**src/rtl/pwm_pkg.sv**
```systemverilog
//==============================================================================
// Module  : pwm_pkg
// Brief   : Shared PWM definitions: default period width, duty word, FSM states.
// Revision: 1.0
//==============================================================================
`timescale 1ns/1ps
`default_nettype none

package pwm_pkg;

  localparam int c_periodo_bits = 8;

  typedef logic [c_periodo_bits-1:0] dato_t;

  typedef enum logic [0:0] {
    BUSCAR = 1'b0,
    MEDIR  = 1'b1
  } estado_t;

endpackage

`default_nettype wire

```
**src/rtl/pwm_demodulador_sincronizador.sv**
```systemverilog
//==============================================================================
// Module  : sincronizador
// Brief   : SYNC_STAGES-deep metastability chain for PWM_in plus rising-edge detect.
// Revision: 1.0
//==============================================================================
`timescale 1ns/1ps
`default_nettype none

module sincronizador #(
  parameter int SYNC_STAGES = 2
) (
  input  logic clk_in,
  input  logic rst_n,
  input  logic pwm_in,
  output logic sincronizada,
  output logic flanco
);

  logic [SYNC_STAGES-1:0] r_cadena;
  logic                   r_previa;

  always_ff @(posedge clk_in or negedge rst_n) begin
    if (!rst_n) begin
      r_cadena <= '0;
      r_previa <= 1'b0;
    end else begin
      r_cadena <= {r_cadena[SYNC_STAGES-2:0], pwm_in};
      r_previa <= r_cadena[SYNC_STAGES-1];
    end
  end

  assign sincronizada = r_cadena[SYNC_STAGES-1];
  assign flanco       = sincronizada & ~r_previa;

endmodule

`default_nettype wire

```
**src/rtl/pwm_demodulador.sv**
```systemverilog
//==============================================================================
// Module  : pwm_demodulador
// Brief   : Aligns to the PWM period boundary, counts high samples per period and
//           strobes the recovered duty word; flags misaligned edges / stuck-high.
// Revision: 1.0
//==============================================================================
`timescale 1ns/1ps
`default_nettype none

module pwm_demodulador
  import pwm_pkg::*;
#(
  parameter int PERIODO_BITS = c_periodo_bits,
  parameter int SYNC_STAGES  = 2
) (
  input  logic                    clk_in,
  input  logic                    rst_n,
  input  logic                    PWM_in,
  output logic [PERIODO_BITS-1:0] Dato_out,
  output logic                    dato_valido,
  output logic                    bloqueado,
  output logic                    error_sinc
);

  localparam logic [PERIODO_BITS-1:0] c_max = '1;

  logic [1:0]              r_rst_sync;
  logic                    w_rst_n;
  logic                    w_s;
  logic                    w_flanco;

  estado_t                 r_estado, w_estado_sig;
  logic [PERIODO_BITS-1:0] r_cnt, w_cnt_sig;
  logic [PERIODO_BITS:0]   r_acum, w_acum_sig, w_suma;
  logic [PERIODO_BITS-1:0] r_dato, w_dato_sig;
  logic                    r_valido, w_valido_sig;
  logic                    r_bloq, w_bloq_sig;
  logic                    r_error, w_error_sig;

  // Reset asserts asynchronously but releases on a clock edge.
  always_ff @(posedge clk_in or negedge rst_n) begin
    if (!rst_n) r_rst_sync <= 2'b00;
    else        r_rst_sync <= {r_rst_sync[0], 1'b1};
  end
  assign w_rst_n = r_rst_sync[1];

  sincronizador #(
    .SYNC_STAGES (SYNC_STAGES)
  ) u_sincronizador (
    .clk_in       (clk_in),
    .rst_n        (w_rst_n),
    .pwm_in       (PWM_in),
    .sincronizada (w_s),
    .flanco       (w_flanco)
  );

  assign w_suma = r_acum + (PERIODO_BITS+1)'(w_s);

  always_comb begin
    w_estado_sig = r_estado;
    w_cnt_sig    = r_cnt + 1'b1;
    w_acum_sig   = r_acum;
    w_dato_sig   = r_dato;
    w_valido_sig = 1'b0;
    w_error_sig  = 1'b0;
    w_bloq_sig   = r_bloq;
    case (r_estado)
      BUSCAR: begin
        if (w_flanco) begin
          w_cnt_sig    = PERIODO_BITS'(1);
          w_acum_sig   = (PERIODO_BITS+1)'(1);
          w_bloq_sig   = 1'b1;
          w_estado_sig = MEDIR;
        end else if (r_cnt == c_max) begin
          // Unlocked: a flat line is either Dato=0 or stuck high.
          w_dato_sig   = w_s ? c_max : '0;
          w_valido_sig = 1'b1;
          w_error_sig  = w_s;
        end
      end
      MEDIR: begin
        if (w_flanco && (r_cnt != '0)) begin
          w_cnt_sig   = PERIODO_BITS'(1);
          w_acum_sig  = (PERIODO_BITS+1)'(1);
          w_error_sig = 1'b1;
        end else if (r_cnt == c_max) begin
          w_valido_sig = 1'b1;
          w_acum_sig   = '0;
          if (w_suma[PERIODO_BITS]) begin
            w_dato_sig  = c_max;
            w_error_sig = 1'b1;
          end else begin
            w_dato_sig = w_suma[PERIODO_BITS-1:0];
          end
        end else begin
          w_acum_sig = w_suma;
        end
      end
      default: w_estado_sig = BUSCAR;
    endcase
  end

  always_ff @(posedge clk_in or negedge w_rst_n) begin
    if (!w_rst_n) begin
      r_estado <= BUSCAR;
      r_cnt    <= '0;
      r_acum   <= '0;
      r_dato   <= '0;
      r_valido <= 1'b0;
      r_bloq   <= 1'b0;
      r_error  <= 1'b0;
    end else begin
      r_estado <= w_estado_sig;
      r_cnt    <= w_cnt_sig;
      r_acum   <= w_acum_sig;
      r_dato   <= w_dato_sig;
      r_valido <= w_valido_sig;
      r_bloq   <= w_bloq_sig;
      r_error  <= w_error_sig;
    end
  end

  assign Dato_out    = r_dato;
  assign dato_valido = r_valido;
  assign bloqueado   = r_bloq;
  assign error_sinc  = r_error;

endmodule

`default_nettype wire

```
**config.mk**
```make
export PLATFORM = ihp-sg13g2
export DESIGN_NAME = pwm_demodulador
export DESIGN_NICKNAME = d
export VERILOG_FILES = /design/src/rtl/pwm_pkg.sv /design/src/rtl/pwm_demodulador_sincronizador.sv /design/src/rtl/pwm_demodulador.sv
export SDC_FILE = /design/constraint.sdc
export NUM_CORES = 1
export LEC_CHECK = 0
export ABC_AREA = 1
export BUFFER_PORTS_ARGS = -buffer_cell sg13g2_buf_2
export CORE_MARGIN = 24
export CORE_UTILIZATION = 30
export CTS_CLUSTER_DIAMETER = 50
export DETAILED_ROUTE_END_ITERATION = 10
export GPL_ROUTABILITY_DRIVEN = 0
export PLACE_DENSITY = 0.56
export SYNTH_ARGS = -nofsm -noshare
export SYNTH_HDL_FRONTEND = slang
export SYNTH_HIERARCHICAL = 1
export SYNTH_SLANG_ARGS = --single-unit
```
**constraint.sdc**
```tcl
create_clock -name clk_in -period 1.56 [get_ports clk_in]
set_input_delay 0.156 -clock clk_in [delete_from_list [all_inputs] [get_ports clk_in]]
set_output_delay 0.156 -clock clk_in [all_outputs]
set_load 0.01 [all_outputs]
```
==> results of run 1 <==
-- cell families (layout without fill, tap and decap cells) --
group / after synthesis / count (layout) / share of synthesized area
buffers and inverters: 21 / 60 / 0.0455
AND/OR/NAND/NOR: 86 / 86 / 0.268
XOR/XNOR: 3 / 3 / 0.0156
AO/OA/AOI/OAI: 22 / 22 / 0.0715
other: 1 / 1 / 0.00260
flip-flops: 34 / 34 / 0.596
-- registers in the layout, indices dropped and copies added, names as in the netlist --
register and count:
r_acum 9, dato_valido 1, error_sinc 1, u_sincronizador/r_cadena 2, r_estado 1, bloqueado 1, r_cnt 8, r_rst_sync 2
u_sincronizador/r_previa 1, Dato_out 8
-- per-layer routing --
metal / vias to the layer above / share of wire / routed length [um]
Metal2: 487 / 0.50 / 2070
Metal5: - / 0 / 0
Metal3: 4 / 0.50 / 2100
Metal1: 641 / - / -
Metal4: 0 / 0.0024 / 10
-- placed cells by master (no fill, tap or decap), types with 2 or more instances in the layout --
cell | synthesis | layout
buf_1 | 1 | 11
inv_1 | 16 | 22
buf_4 | 0 | 9
nor2_1 | 18 | 18
nand2b_1 | 4 | 4
a21oi_1 | 12 | 12
nor2b_2 | 2 | 2
buf_2 | 2 | 15
nor4_1 | 2 | 2
nand3_1 | 11 | 11
dfrbpq_1 | 34 | 34
nand2_2 | 4 | 4
nor3_1 | 6 | 6
nor2_2 | 3 | 3
inv_2 | 2 | 2
nor3_2 | 2 | 2
nand2_1 | 29 | 29
o21ai_1 | 10 | 10
xnor2_1 | 2 | 2
-- repair_timing --
| action | CTS | global route |
|---|---|---|
| setup endpoints to repair | 0 | 8 |
| setup buffers | 0 | 1 |
| gates resized for setup | 0 | 1 |
| hold buffers | 0 | 1 |
| endpoints found under the hold margin | 0 | 1 |
-- cell type report --
| class | instances | area, um^2 | share of cell area |
|---|---|---|---|
| clock buffers | 9 | 131 | 0.0413 |
| clock inverters | 6 | 32.7 | 0.0103 |
| inverters | 18 | 102 | 0.0321 |
| multi-input cells | 111 | 992 | 0.314 |
| flip-flops and latches | 34 | 1670 | 0.527 |
| tie cells | 1 | 7.26 | 0.00229 |
| repair buffers | 27 | 232 | 0.0734 |
-- report_power, final --
| group | switching [mW] | total (mW) | internal, mW |
|---|---|---|---|
| combinational | 0.108 | 0.189 | 0.0812 |
| sequential | 0.0373 | 1.31 | 1.28 |
| clock | 0.210 | 0.433 | 0.222 |
| total | 0.355 | 1.94 | 1.58 |
-- through the flow --
stage / utilization / setup WS (ns) / hold slack [ns]
after detailed placement: 0.341 / 0.166 / 0.184
after CTS: 0.360 / 0.148 / 0.00158
after global placement: 0.341 / 0.214 / 0.185
final: 0.363 / 0.189 / 0.0983
after global routing: 0.363 / 0.0116 / 0.0658
after floorplan: - / 0.330 / 0.184
-- worst max-delay path by stage --
stage               slack, ns                      end  depth (start not counted)
finish                   0.19  Dato_out[7]$_DFFE_PN0P_                         10
global route             0.01  Dato_out[7]$_DFFE_PN0P_                         12
CTS                      0.15  Dato_out[7]$_DFFE_PN0P_                         10
detailed placement       0.17  Dato_out[6]$_DFFE_PN0P_                         10
global placement         0.21  Dato_out[6]$_DFFE_PN0P_                         10
floorplan                0.33     error_sinc$_DFF_PN0_                         11
==> impl_results.rst, run 1 <==
.. list-table::
   :header-rows: 1

   * - Metric
     - Value
   * - Run status
     - complete, no violations
   * - Number of tap instances
     - 0
   * - Metal3 capacity usage during global routing
     - 0.0544
   * - Setup repair after global routing missed its margin
     - no
   * - TritonCTS clock tree
     - done
   * - Tcrit/Tclk final
     - 0.879
   * - Post-Syn Area per Cell
     - 16.7 um^2
   * - Top fanout value on the critical path
     - 8
   * - PwrDens
     - between 600 and 700 nW/um^2
   * - Crit path DAT
     - 1.47 ns
   * - Clock-pin slew on the worst setup and hold paths
     - 0.04 ns
   * - Number of global-route vias before repair
     - 1,202
   * - Longest Clk Path Bufs
     - 2
   * - Seq cells post-synth
     - 34
   * - Wire length of the first global-routing pass
     - 7.14 mm
   * - Sum of internal, switching and leakage power
     - 1.94 mW
   * - Die Y-Extent
     - 144 um
   * - DIE AREA
     - 20,900 um^2
   * - Transition time of the tightest slew-check pin
     - 0.228 ns
   * - Site Rows
     - 24
   * - Largest stage delay on the critical path
     - 0.21 ns
   * - Tightest slew margin relative to the limit
     - 0.909
   * - Total standard cell area after synthesis
     - about 2800 um^2
   * - Inserted Clock Buffers
     - 9
   * - Max-fanout violation count
     - 0
   * - Cell type with the largest total area after synthesis
     - dfrbpq_1
   * - Library cell used as clock root buffer
     - buf_4
   * - Detail Route Antenna Nets
     - 0
   * - Count of boundary I/O pins
     - 14
   * - Post-Route Setup TNS
     - 0 ns
   * - Endpoint kind of the worst setup timing path
     - flip-flop
   * - Standby leakage power
     - 357 nW
   * - Placed standard-cell area
     - 2970 um^2
   * - Share of synthesized area occupied by flip-flops and latches
     - 0.596
   * - Final Instance Count excl. Fillers
     - 206
   * - P&R area growth vs syn
     - 13.3%
   * - Die outline width
     - 144 um
   * - Most area-consuming cells after synthesis
     - dfrbpq_1, nand2_1, nor2_1
   * - Htree depth
     - 3
   * - Endpoints failing setup
     - 0
   * - Initial DRC count
     - 28
   * - Pre-Repair DR Iteration Count
     - 4
   * - Largest net degree at the start of global routing
     - 9
   * - Ranking of synthesized cells by instance count
     - dfrbpq_1, nand2_1, nor2_1, inv_1, a21oi_1
   * - All-layer global routing usage
     - 0.0312
   * - Total congestion overflow
     - 0
   * - Buffers added on ports
     - 13
   * - Cell Chain, Critical Path
     - nand2_1 > nor3_2 > nand3_1 > nor2b_2 > nand3_1 > nand2_2 > buf_1 > nand3_1 > nand2_1 > a21oi_1
   * - Antenna diode instance count
     - 0
   * - Minimum clock period after layout
     - 1.37 ns
   * - R2R depth
     - 10
   * - Most used flip-flop cell after synthesis
     - dfrbpq_1
   * - Insertion delay of the later-clocked pin in the worst-skew pair
     - 0.23 ns
   * - Flop-to-flop setup slack
     - 0.19 ns
   * - Core region area
     - 8710 um^2
   * - Clock Sinks
     - 34
   * - Post-synthesis instance total
     - 167
   * - Count of placed standard cells including taps
     - 189
   * - Most used cell, CP
     - nand3_1
   * - Initial cell density of the core
     - 0.321
   * - Number of antenna violations at the first check in global routing
     - 0
   * - Total wire length
     - 4.18 mm
   * - Worst r2r src
     - r_acum[0]$_DFFE_PN0P_
   * - Setup clock skew after layout
     - between 0.004 and 0.005 ns
   * - Most congested layer reported by global routing
     - Metal2
   * - Detailed-route DRC error count
     - 0
   * - Achievable clock frequency
     - around 730 MHz
   * - Summed area of non-filler cells in the final layout
     - 3160 um^2
   * - Count of warnings emitted by yosys
     - 4
   * - CP Class
     - flip-flop to flip-flop
   * - Source of the critical timing path
     - r_acum[0]$_DFFE_PN0P_
   * - Post-layout net count
     - roughly 200
   * - Required time of the worst setup path
     - 1.66 ns
   * - Slowest stage cell, crit path
     - dfrbpq_1
   * - Routed vias
     - approximately 1.1k
   * - Distinct cells, synth
     - 25
   * - Area share of the largest cell type after synthesis
     - 0.596
   * - Fill cells
     - 573
   * - Max IR drop VDD
     - 3.17 mV
   * - Setup crit start kind
     - flip-flop
   * - Ratio of cells with drive above 1 in the final layout
     - 0.189
   * - Global-route track usage on Metal2
     - 0.0720
   * - Critical path buffer and inverter count
     - 1
   * - Syn Nets
     - 170
   * - Average wire length per cell after detail routing
     - 20.3 um
   * - Detailed placer's ending HPWL
     - 3.05 mm
   * - Vias per cell
     - 5.50
   * - GR Metal4 Demand/Resource
     - 0
   * - Path class of the lowest-slack min-delay path
     - input port to async pin
   * - Worst path top cell family by delay
     - simple AND/OR/NAND/NOR gates
   * - Leading cell type by number of instances after synthesis
     - dfrbpq_1
   * - Final number of hold-violating endpoints
     - 0
   * - Count of max-cap constraint violations
     - 0
   * - Worst reg2reg path endpoint
     - Dato_out[7]$_DFFE_PN0P_
   * - Final max-slew violation count
     - 0
(Power assumes the default switching activity.)
==> inputs of run 2 (changes only) <==
--- a/config.mk
+++ b/config.mk
@@ -15,5 +15,4 @@
 export PLACE_DENSITY = 0.56
 export SYNTH_ARGS = -nofsm -noshare
 export SYNTH_HDL_FRONTEND = slang
-export SYNTH_HIERARCHICAL = 1
 export SYNTH_SLANG_ARGS = --single-unit
==> run 2 against run 1 <==
Power grew 0.23%. Utilization grew 0.057 points. Combinational power grew 3%. Largest cell class unchanged. Highest routed layer unchanged.
==> impl_results.rst, run 2 <==
.. list-table::
   :header-rows: 1

   * - Metric
     - Value
   * - Clock-pin slew on the worst setup and hold paths
     - 0.04 ns
   * - Count of warnings emitted by yosys
     - 1
   * - Worst r2r src
     - r_acum[0]$_DFFE_PN0P_
   * - Source of the critical timing path
     - r_acum[0]$_DFFE_PN0P_
   * - Final number of hold-violating endpoints
     - 0
   * - Largest reg by FF count
     - r_acum
   * - Wire length of the first global-routing pass
     - 6.68 mm
   * - Portion of total power attributed to the clock network
     - 0.223
   * - Proportion of power drawn by flip-flops and latches
     - 0.677
   * - Tcrit/Tclk final
     - 0.881
   * - Die outline width
     - 144 um
   * - Antenna diode instance count
     - 0
   * - Post-Route Setup TNS
     - 0 ns
   * - Pre-Repair DR Iteration Count
     - 4
   * - Run status
     - complete, no violations
   * - Most used flip-flop cell after synthesis
     - dfrbpq_1
   * - DIE AREA
     - between 20,000 and 25,000 um^2
   * - Combinational share of power
     - 0.100
   * - Fill cells
     - 564
   * - Path class of the lowest-slack min-delay path
     - input port to async pin
   * - Endpoint kind of the worst setup timing path
     - flip-flop
   * - Post-synthesis instance total
     - 163
   * - Worst reg2reg path endpoint
     - Dato_out[2]$_DFFE_PN0P_
   * - Net load switching power
     - 0.352 mW
   * - Post-Syn Area per Cell
     - ~17 um^2
   * - PwrDens
     - 616 nW/um^2
   * - Number of tap instances
     - 0
   * - Transition time of the tightest slew-check pin
     - 0.246 ns
   * - Cell Chain, Critical Path
     - nand2_2 > nor3_1 > nand3_1 > nor2b_1 > nand3_1 > nand2_2 > buf_1 > nand3_1 > nand2_1 > a21oi_1
   * - Site Rows
     - 24
   * - Buffers added on ports
     - 13
   * - Critical path buffer and inverter count
     - 1
   * - Setup crit start kind
     - flip-flop
   * - Area of the multi-input gates
     - 983 um^2
   * - Most used cell, CP
     - nand3_1
   * - Minimum clock period after layout
     - 1.37 ns
   * - Syn Nets
     - between 150 and 200
   * - Achievable clock frequency
     - 728 MHz
   * - Detailed-route DRC error count
     - 0
   * - Crit path DAT
     - around 1.5 ns
   * - Sum of internal, switching and leakage power
     - just under 2 mW
   * - Total standard cell area after synthesis
     - 2750 um^2
   * - Htree depth
     - 3
   * - Final core utilization
     - 0.364
   * - Ratio of cells with drive above 1 in the final layout
     - 0.155
   * - Vias per cell
     - 5.64
   * - Area share of the largest cell type after synthesis
     - 0.605
   * - TritonCTS clock tree
     - done
   * - R2R depth
     - 10
   * - Insertion delay of the later-clocked pin in the worst-skew pair
     - 0.23 ns
   * - Top fanout value on the critical path
     - 6
   * - Path length in cells of the critical path
     - 10
   * - Most area-consuming cells after synthesis
     - dfrbpq_1, nand2_1, nor2_1
   * - Detail Route Antenna Nets
     - 0
   * - Endpoints failing setup
     - 0
   * - Routed vias
     - roughly 1.2k
   * - Post-layout net count
     - between 200 and 250
   * - Initial DRC count
     - 57
   * - Share of total power consumed by net switching
     - 0.182
   * - Leading cell type by number of instances after synthesis
     - dfrbpq_1
   * - Flop-to-flop setup slack
     - 0.19 ns
   * - Sequential standard cell area
     - between 1500 and 2000 um^2
   * - CP Class
     - flip-flop to flip-flop
   * - Hold Worst Slack
     - 0.102 ns
   * - Final max-slew violation count
     - 0
   * - Number of antenna violations at the first check in global routing
     - 0
   * - Longest Clk Path Bufs
     - 2
   * - Most frequent cells in the layout
     - dfrbpq_1, nand2_1, inv_1, nor2_1, buf_1
   * - All-layer global routing usage
     - 0.0305
   * - Tightest slew margin relative to the limit
     - 0.902
   * - Largest net degree at the start of global routing
     - 9
   * - Max IR drop VDD
     - between 3 and 4 mV
   * - Library cell used as clock root buffer
     - buf_4
   * - Initial cell density of the core
     - 0.318
   * - Max-fanout violation count
     - 0
   * - Inserted Clock Buffers
     - 9
   * - Required time of the worst setup path
     - 1.66 ns
   * - Count of placed standard cells including taps
     - 189
   * - Number of flip-flops under the largest register name
     - 9
   * - Clock Sinks
     - 34
   * - Slowest stage cell, crit path
     - dfrbpq_1
   * - Setup clock skew after layout
     - 0.00363 ns
   * - Ranking of synthesized cells by instance count
     - dfrbpq_1, nand2_1, nor2_1, inv_1, nand3_1
   * - Total congestion overflow
     - 0
   * - Final Instance Count excl. Fillers
     - 206
   * - Worst path top cell family by delay
     - simple AND/OR/NAND/NOR gates
   * - Cell type with the largest total area after synthesis
     - dfrbpq_1
   * - Count of max-cap constraint violations
     - 0
   * - Setup repair after global routing missed its margin
     - no
   * - Largest stage delay on the critical path
     - 0.21 ns
   * - Count of boundary I/O pins
     - 14
   * - End of the critical path
     - Dato_out[2]$_DFFE_PN0P_
   * - Seq cells post-synth
     - 34
   * - P&R area growth vs syn
     - 14.4%
   * - Standby leakage power
     - 356 nW
   * - Average wire length per cell after detail routing
     - 19.7 um
   * - Internal power of the cells
     - 1.59 mW
   * - Most frequent standard cell in the layout excluding fill and tap cells
     - dfrbpq_1
   * - Total wire length
     - ~4.1 mm
   * - # resized after CTS
     - 0
   * - Core region area
     - 8670 um^2
   * - Distinct cells, synth
     - 24
   * - Die Y-Extent
     - 144 um
   * - Number of global-route vias before repair
     - 1,242
   * - Share of synthesized area occupied by flip-flops and latches
     - 0.605
   * - Detailed placer's ending HPWL
     - 2.99 mm
## run 2: cell count changes after synthesis, sizes merged
cell    change
inv         -4
nor2        -3
nor2b       +3
a21oi       -2
nand2b      +2
a22oi       +1
buf         -1
nand3       +1
nor4        -1
## run 2: stage by stage
stage | worst slack (ns) | area, um^2
2_1_floorplan | 0.221 | 2750
3_3_place_gp | 0.231 | 2960
3_5_place_dp | 0.174 | 2960
4_1_cts | 0.151 | 3130
5_1_grt | 0.0540 | 3150
6_report | 0.186 | 3150
## run 2: final cells by class
| type | instances | share of cell area |
|---|---|---|
| inverters | 14 | 0.0259 |
| repair buffers | 30 | 0.0794 |
| multi-input cells | 112 | 0.312 |
| clock inverters | 6 | 0.0104 |
| tie cells | 1 | 0.00230 |
| flip-flops and latches | 34 | 0.528 |
| clock buffers | 9 | 0.0415 |
## run 2: power groups by stage
stage	registers [mW]	clock network [mW]	logic [mW]
floorplan	1.33	0	0.144
global placement	1.33	0	0.197
detailed placement	1.33	0	0.192
CTS	1.31	0.447	0.197
global route	1.32	0.491	0.221
finish	1.31	0.434	0.194
## run 2: cells by family (layout without fill, tap and decap cells)
| kind of cell | count (synthesis) | in the layout | share of synthesized area |
|---|---|---|---|
| xor+xnor | 3 | 3 | 0.0158 |
| simple gates | 88 | 88 | 0.271 |
| compound gates | 21 | 21 | 0.0698 |
| buf+inv | 16 | 59 | 0.0356 |
| flops | 34 | 34 | 0.605 |
| other cells | 1 | 1 | 0.00264 |
## run 2: metal layers
| metal | vias up | wire length, um | GRT usage |
|---|---|---|---|
| Metal1 | 644 | - | - |
| Metal2 | 510 | 2030 | 0.0694 |
| Metal3 | 7 | 2010 | 0.0540 |
| Metal4 | 0 | 12 | 0 |
| Metal5 | - | 0 | 0 |
## run 2: worst min-delay path by stage
stage	endpoint	slack, ns	cells past startpoint	from
global placement	u_sincronizador.r_cadena[1]$_DFF_PN0_	0.18	0	u_sincronizador.r_cadena[0]$_DFF_PN0_
global route	r_rst_sync[0]$_DFF_PN0_	0.07	1	rst_n
floorplan	r_rst_sync[1]$_DFF_PN0_	0.18	0	r_rst_sync[0]$_DFF_PN0_
detailed placement	r_rst_sync[1]$_DFF_PN0_	0.19	0	r_rst_sync[0]$_DFF_PN0_
CTS	u_sincronizador.r_cadena[0]$_DFF_PN0_	0.004	1	PWM_in
finish	r_rst_sync[0]$_DFF_PN0_	0.10	1	rst_n
## run 2: timing repair
action                     4_1_cts  5_1_grt
hold endpoints to repair         0        1
hold buffers                     0        1
setup endpoints to repair        0        8
setup buffers                    0        1
## run 2: worst register-to-register path, stage delays in order (launching register included)
cell and delay (ns):
dfrbpq_1 0.21, nand2_2 0.08, nor3_1 0.12, nand3_1 0.13
nor2b_1 0.16, nand3_1 0.16, nand2_2 0.09, buf_1 0.11
nand3_1 0.08, nand2_1 0.05, a21oi_1 0.06
==> inputs of run 3 (changes only) <==
--- a/config.mk
+++ b/config.mk
@@ -8,11 +8,13 @@
 export ABC_AREA = 1
 export BUFFER_PORTS_ARGS = -buffer_cell sg13g2_buf_2
 export CORE_MARGIN = 24
-export CORE_UTILIZATION = 30
+export CORE_UTILIZATION = 57
 export CTS_CLUSTER_DIAMETER = 50
 export DETAILED_ROUTE_END_ITERATION = 10
 export GPL_ROUTABILITY_DRIVEN = 0
-export PLACE_DENSITY = 0.56
+export HOLD_SLACK_MARGIN = 0.08
+export PLACE_DENSITY = 0.89
+export SLEW_MARGIN = 10
 export SYNTH_ARGS = -nofsm -noshare
 export SYNTH_HDL_FRONTEND = slang
 export SYNTH_SLANG_ARGS = --single-unit
==> run 3 against run 2 <==
Clock power down 29%. Cell count down 0.49%. Critical path depth unchanged. First-iteration DRC count up 120%. Power down 6.3%. Worst setup slack worse by 0.040 ns. Sequential power about the same. Flip-flop and latch count unchanged. Wire length up 0.37%. Hold slack better by 0.093 ns. Combinational power up 2%. Sequential share of layout area up 0.74 points.
==> impl_results.rst, run 3 (synthesized netlist as in run 2, its figures left out) <==
.. list-table::
   :header-rows: 1

   * - Metric
     - Value
   * - Count of boundary I/O pins
     - 14
   * - Critical hold path startpoint
     - u_sincronizador.r_cadena[0]$_DFF_PN0_
   * - Portion of total power attributed to the clock network
     - 0.170
   * - Core region area
     - 4440 um^2
   * - Detailed-routing wirelength on Metal2
     - approximately 2.1 mm
   * - Most frequent cells in the layout
     - dfrbpq_1, nand2_1, buf_2, inv_1, nor2_1
   * - Total wire length
     - slightly above 4 mm
   * - Top fanout value on the critical path
     - 5
   * - Antenna diode instance count
     - 0
   * - Clock Sinks
     - 34
   * - Largest reg by FF count
     - r_acum
   * - Endpoint with the worst hold slack
     - u_sincronizador.r_cadena[1]$_DFF_PN0_
   * - Detailed-route DRC error count
     - 0
   * - Flop-to-flop setup slack
     - about 0.15 ns
   * - Worst reg2reg path endpoint
     - Dato_out[1]$_DFFE_PN0P_
   * - Largest stage delay on the critical path
     - 0.24 ns
   * - Number of global-route vias before repair
     - roughly 1.2k
   * - Endpoints failing setup
     - 0
   * - Inserted Clock Buffers
     - 9
   * - Vias per cell
     - 5.82
   * - Number of tap instances
     - 0
   * - Slowest stage cell, crit path
     - dfrbpq_1
   * - Setup Slack @ Placement
     - roughly 0.11 ns
   * - Source of the critical timing path
     - u_sincronizador.r_cadena[1]$_DFF_PN0_
   * - Post-Route Setup TNS
     - 0 ns
   * - Largest net degree at the start of global routing
     - 9
   * - Longest Clk Path Bufs
     - 2
   * - Fill cells
     - 211
   * - Tightest slew margin relative to the limit
     - 0.912
   * - DIE AREA
     - 13,800 um^2
   * - All-layer global routing usage
     - 0.0439
   * - Buffers added on ports
     - 13
   * - Clock-pin slew on the worst setup and hold paths
     - ~0.050 ns
   * - Most used cell, CP
     - nand3_1
   * - Die Y-Extent
     - around 120 um
   * - Pre-Repair DR Iteration Count
     - 4
   * - R2R depth
     - 10
   * - Minimum clock period after layout
     - 1.41 ns
   * - Detailed placer's ending HPWL
     - 3.10 mm
   * - Library cell used as clock root buffer
     - buf_2
   * - Post-layout net count
     - 204
   * - Routed vias
     - 1,194
   * - Wire length of the first global-routing pass
     - 6.77 mm
   * - Setup clock skew after layout
     - 0.00523 ns
   * - PwrDens
     - 585 nW/um^2
   * - Htree depth
     - 3
   * - Transition time of the tightest slew-check pin
     - ~0.22 ns
   * - Number of flip-flops under the largest register name
     - 9
   * - P&R area growth vs syn
     - 12.8%
   * - Die outline width
     - 118 um
   * - Required time of the worst setup path
     - 1.67 ns
   * - Final core utilization
     - 0.700
   * - TritonCTS clock tree
     - done
   * - Path class of the lowest-slack min-delay path
     - flip-flop to flip-flop
   * - Internal power of the cells
     - approximately 1.5 mW
   * - Total congestion overflow
     - 0
   * - Critical path buffer and inverter count
     - 1
   * - Initial DRC count
     - 124
   * - WHS Path Cells
     - 0
   * - Combinational share of power
     - 0.109
   * - Initial cell density of the core
     - 0.620
   * - Final number of hold-violating endpoints
     - 0
   * - Share of total power consumed by net switching
     - 0.183
   * - Detail Route Antenna Nets
     - 0
   * - Most frequent standard cell in the layout excluding fill and tap cells
     - dfrbpq_1
   * - Number of antenna violations at the first check in global routing
     - 0
   * - Wire length on Metal4
     - 141 um
   * - CP Class
     - flip-flop to flip-flop
   * - Run status
     - complete, no violations
   * - Max-fanout violation count
     - 0
   * - Net load switching power
     - 0.332 mW
   * - Count of max-cap constraint violations
     - 0
   * - Average wire length per cell after detail routing
     - 19.9 um
   * - Achievable clock frequency
     - between 700 and 800 MHz
   * - Final max-slew violation count
     - 0
   * - Standby leakage power
     - 100 nW
   * - Hold Worst Slack
     - about 0.19 ns
   * - Insertion delay of the later-clocked pin in the worst-skew pair
     - 0.23 ns
   * - Cell Chain, Critical Path
     - nand2_2 > nor3_1 > nand3_1 > nor2b_2 > nand3_1 > nand2_2 > buf_1 > nand3_1 > nand2_1 > a21oi_1
   * - Site Rows
     - 17
   * - Ratio of cells with drive above 1 in the final layout
     - 0.161
   * - Crit path DAT
     - ~1.5 ns
   * - Worst r2r src
     - u_sincronizador.r_cadena[1]$_DFF_PN0_
   * - Endpoint kind of the worst setup timing path
     - flip-flop
   * - Max IR drop VDD
     - 4.54 mV
   * - Tcrit/Tclk final
     - 0.906
   * - Proportion of power drawn by flip-flops and latches
     - 0.721
   * - Metal3 routed WL
     - 1.79 mm
   * - Setup repair after global routing missed its margin
     - no
   * - Worst path top cell family by delay
     - simple AND/OR/NAND/NOR gates
   * - Slack of the critical path
     - approximately 0.15 ns
   * - Setup crit start kind
     - flip-flop
run 3: metrics by stage:
step	total power, mW	std cells	area, um^2
after floorplan	1.47	163	2750
after CTS	1.83	202	3070
after global placement	1.51	186	2940
after global routing	1.90	205	3110
after detailed placement	1.52	186	2940
final	1.82	205	3110
run 3: area by class of cell:
cell class | count | area (um^2) | area share
sequential | 34 | 1670 | 0.536
clock inverter | 6 | 32.7 | 0.0105
multi-input combinational | 112 | 987 | 0.318
timing repair buffer | 29 | 252 | 0.0811
inverter | 14 | 81.6 | 0.0263
clock buffer | 9 | 81.6 | 0.0263
tie | 1 | 7.26 | 0.00234
run 3: what timing repair did:
action / in CTS / in global routing
endpoints found under the hold margin: 1 / 2
hold buffers: 1 / 1
resized for setup: 0 / 1
endpoints found under the setup margin: 0 / 9
setup buffers: 0 / 2
run 3: layer usage:
metal	GRT usage	share of wire	vias to the layer above
Metal5	0	0	-
Metal2	0.112	0.53	533
Metal1	-	-	637
Metal4	0	0.035	0
Metal3	0.0686	0.44	24
run 3: power groups by stage:
stage / sequential, mW / clock, mW / combinational, mW
floorplan: 1.33 / 0 / 0.144
global placement: 1.33 / 0 / 0.187
detailed placement: 1.33 / 0 / 0.192
CTS: 1.31 / 0.318 / 0.196
global route: 1.32 / 0.359 / 0.226
finish: 1.31 / 0.309 / 0.198
run 3: worst max-delay path by stage:
stage / cells after the start / to
2_1_floorplan: 10 / Dato_out[0]$_DFFE_PN0P_
3_3_place_gp: 10 / Dato_out[5]$_DFFE_PN0P_
3_5_place_dp: 10 / Dato_out[1]$_DFFE_PN0P_
4_1_cts: 10 / Dato_out[1]$_DFFE_PN0P_
5_1_grt: 11 / Dato_out[0]$_DFFE_PN0P_
6_report: 10 / Dato_out[1]$_DFFE_PN0P_
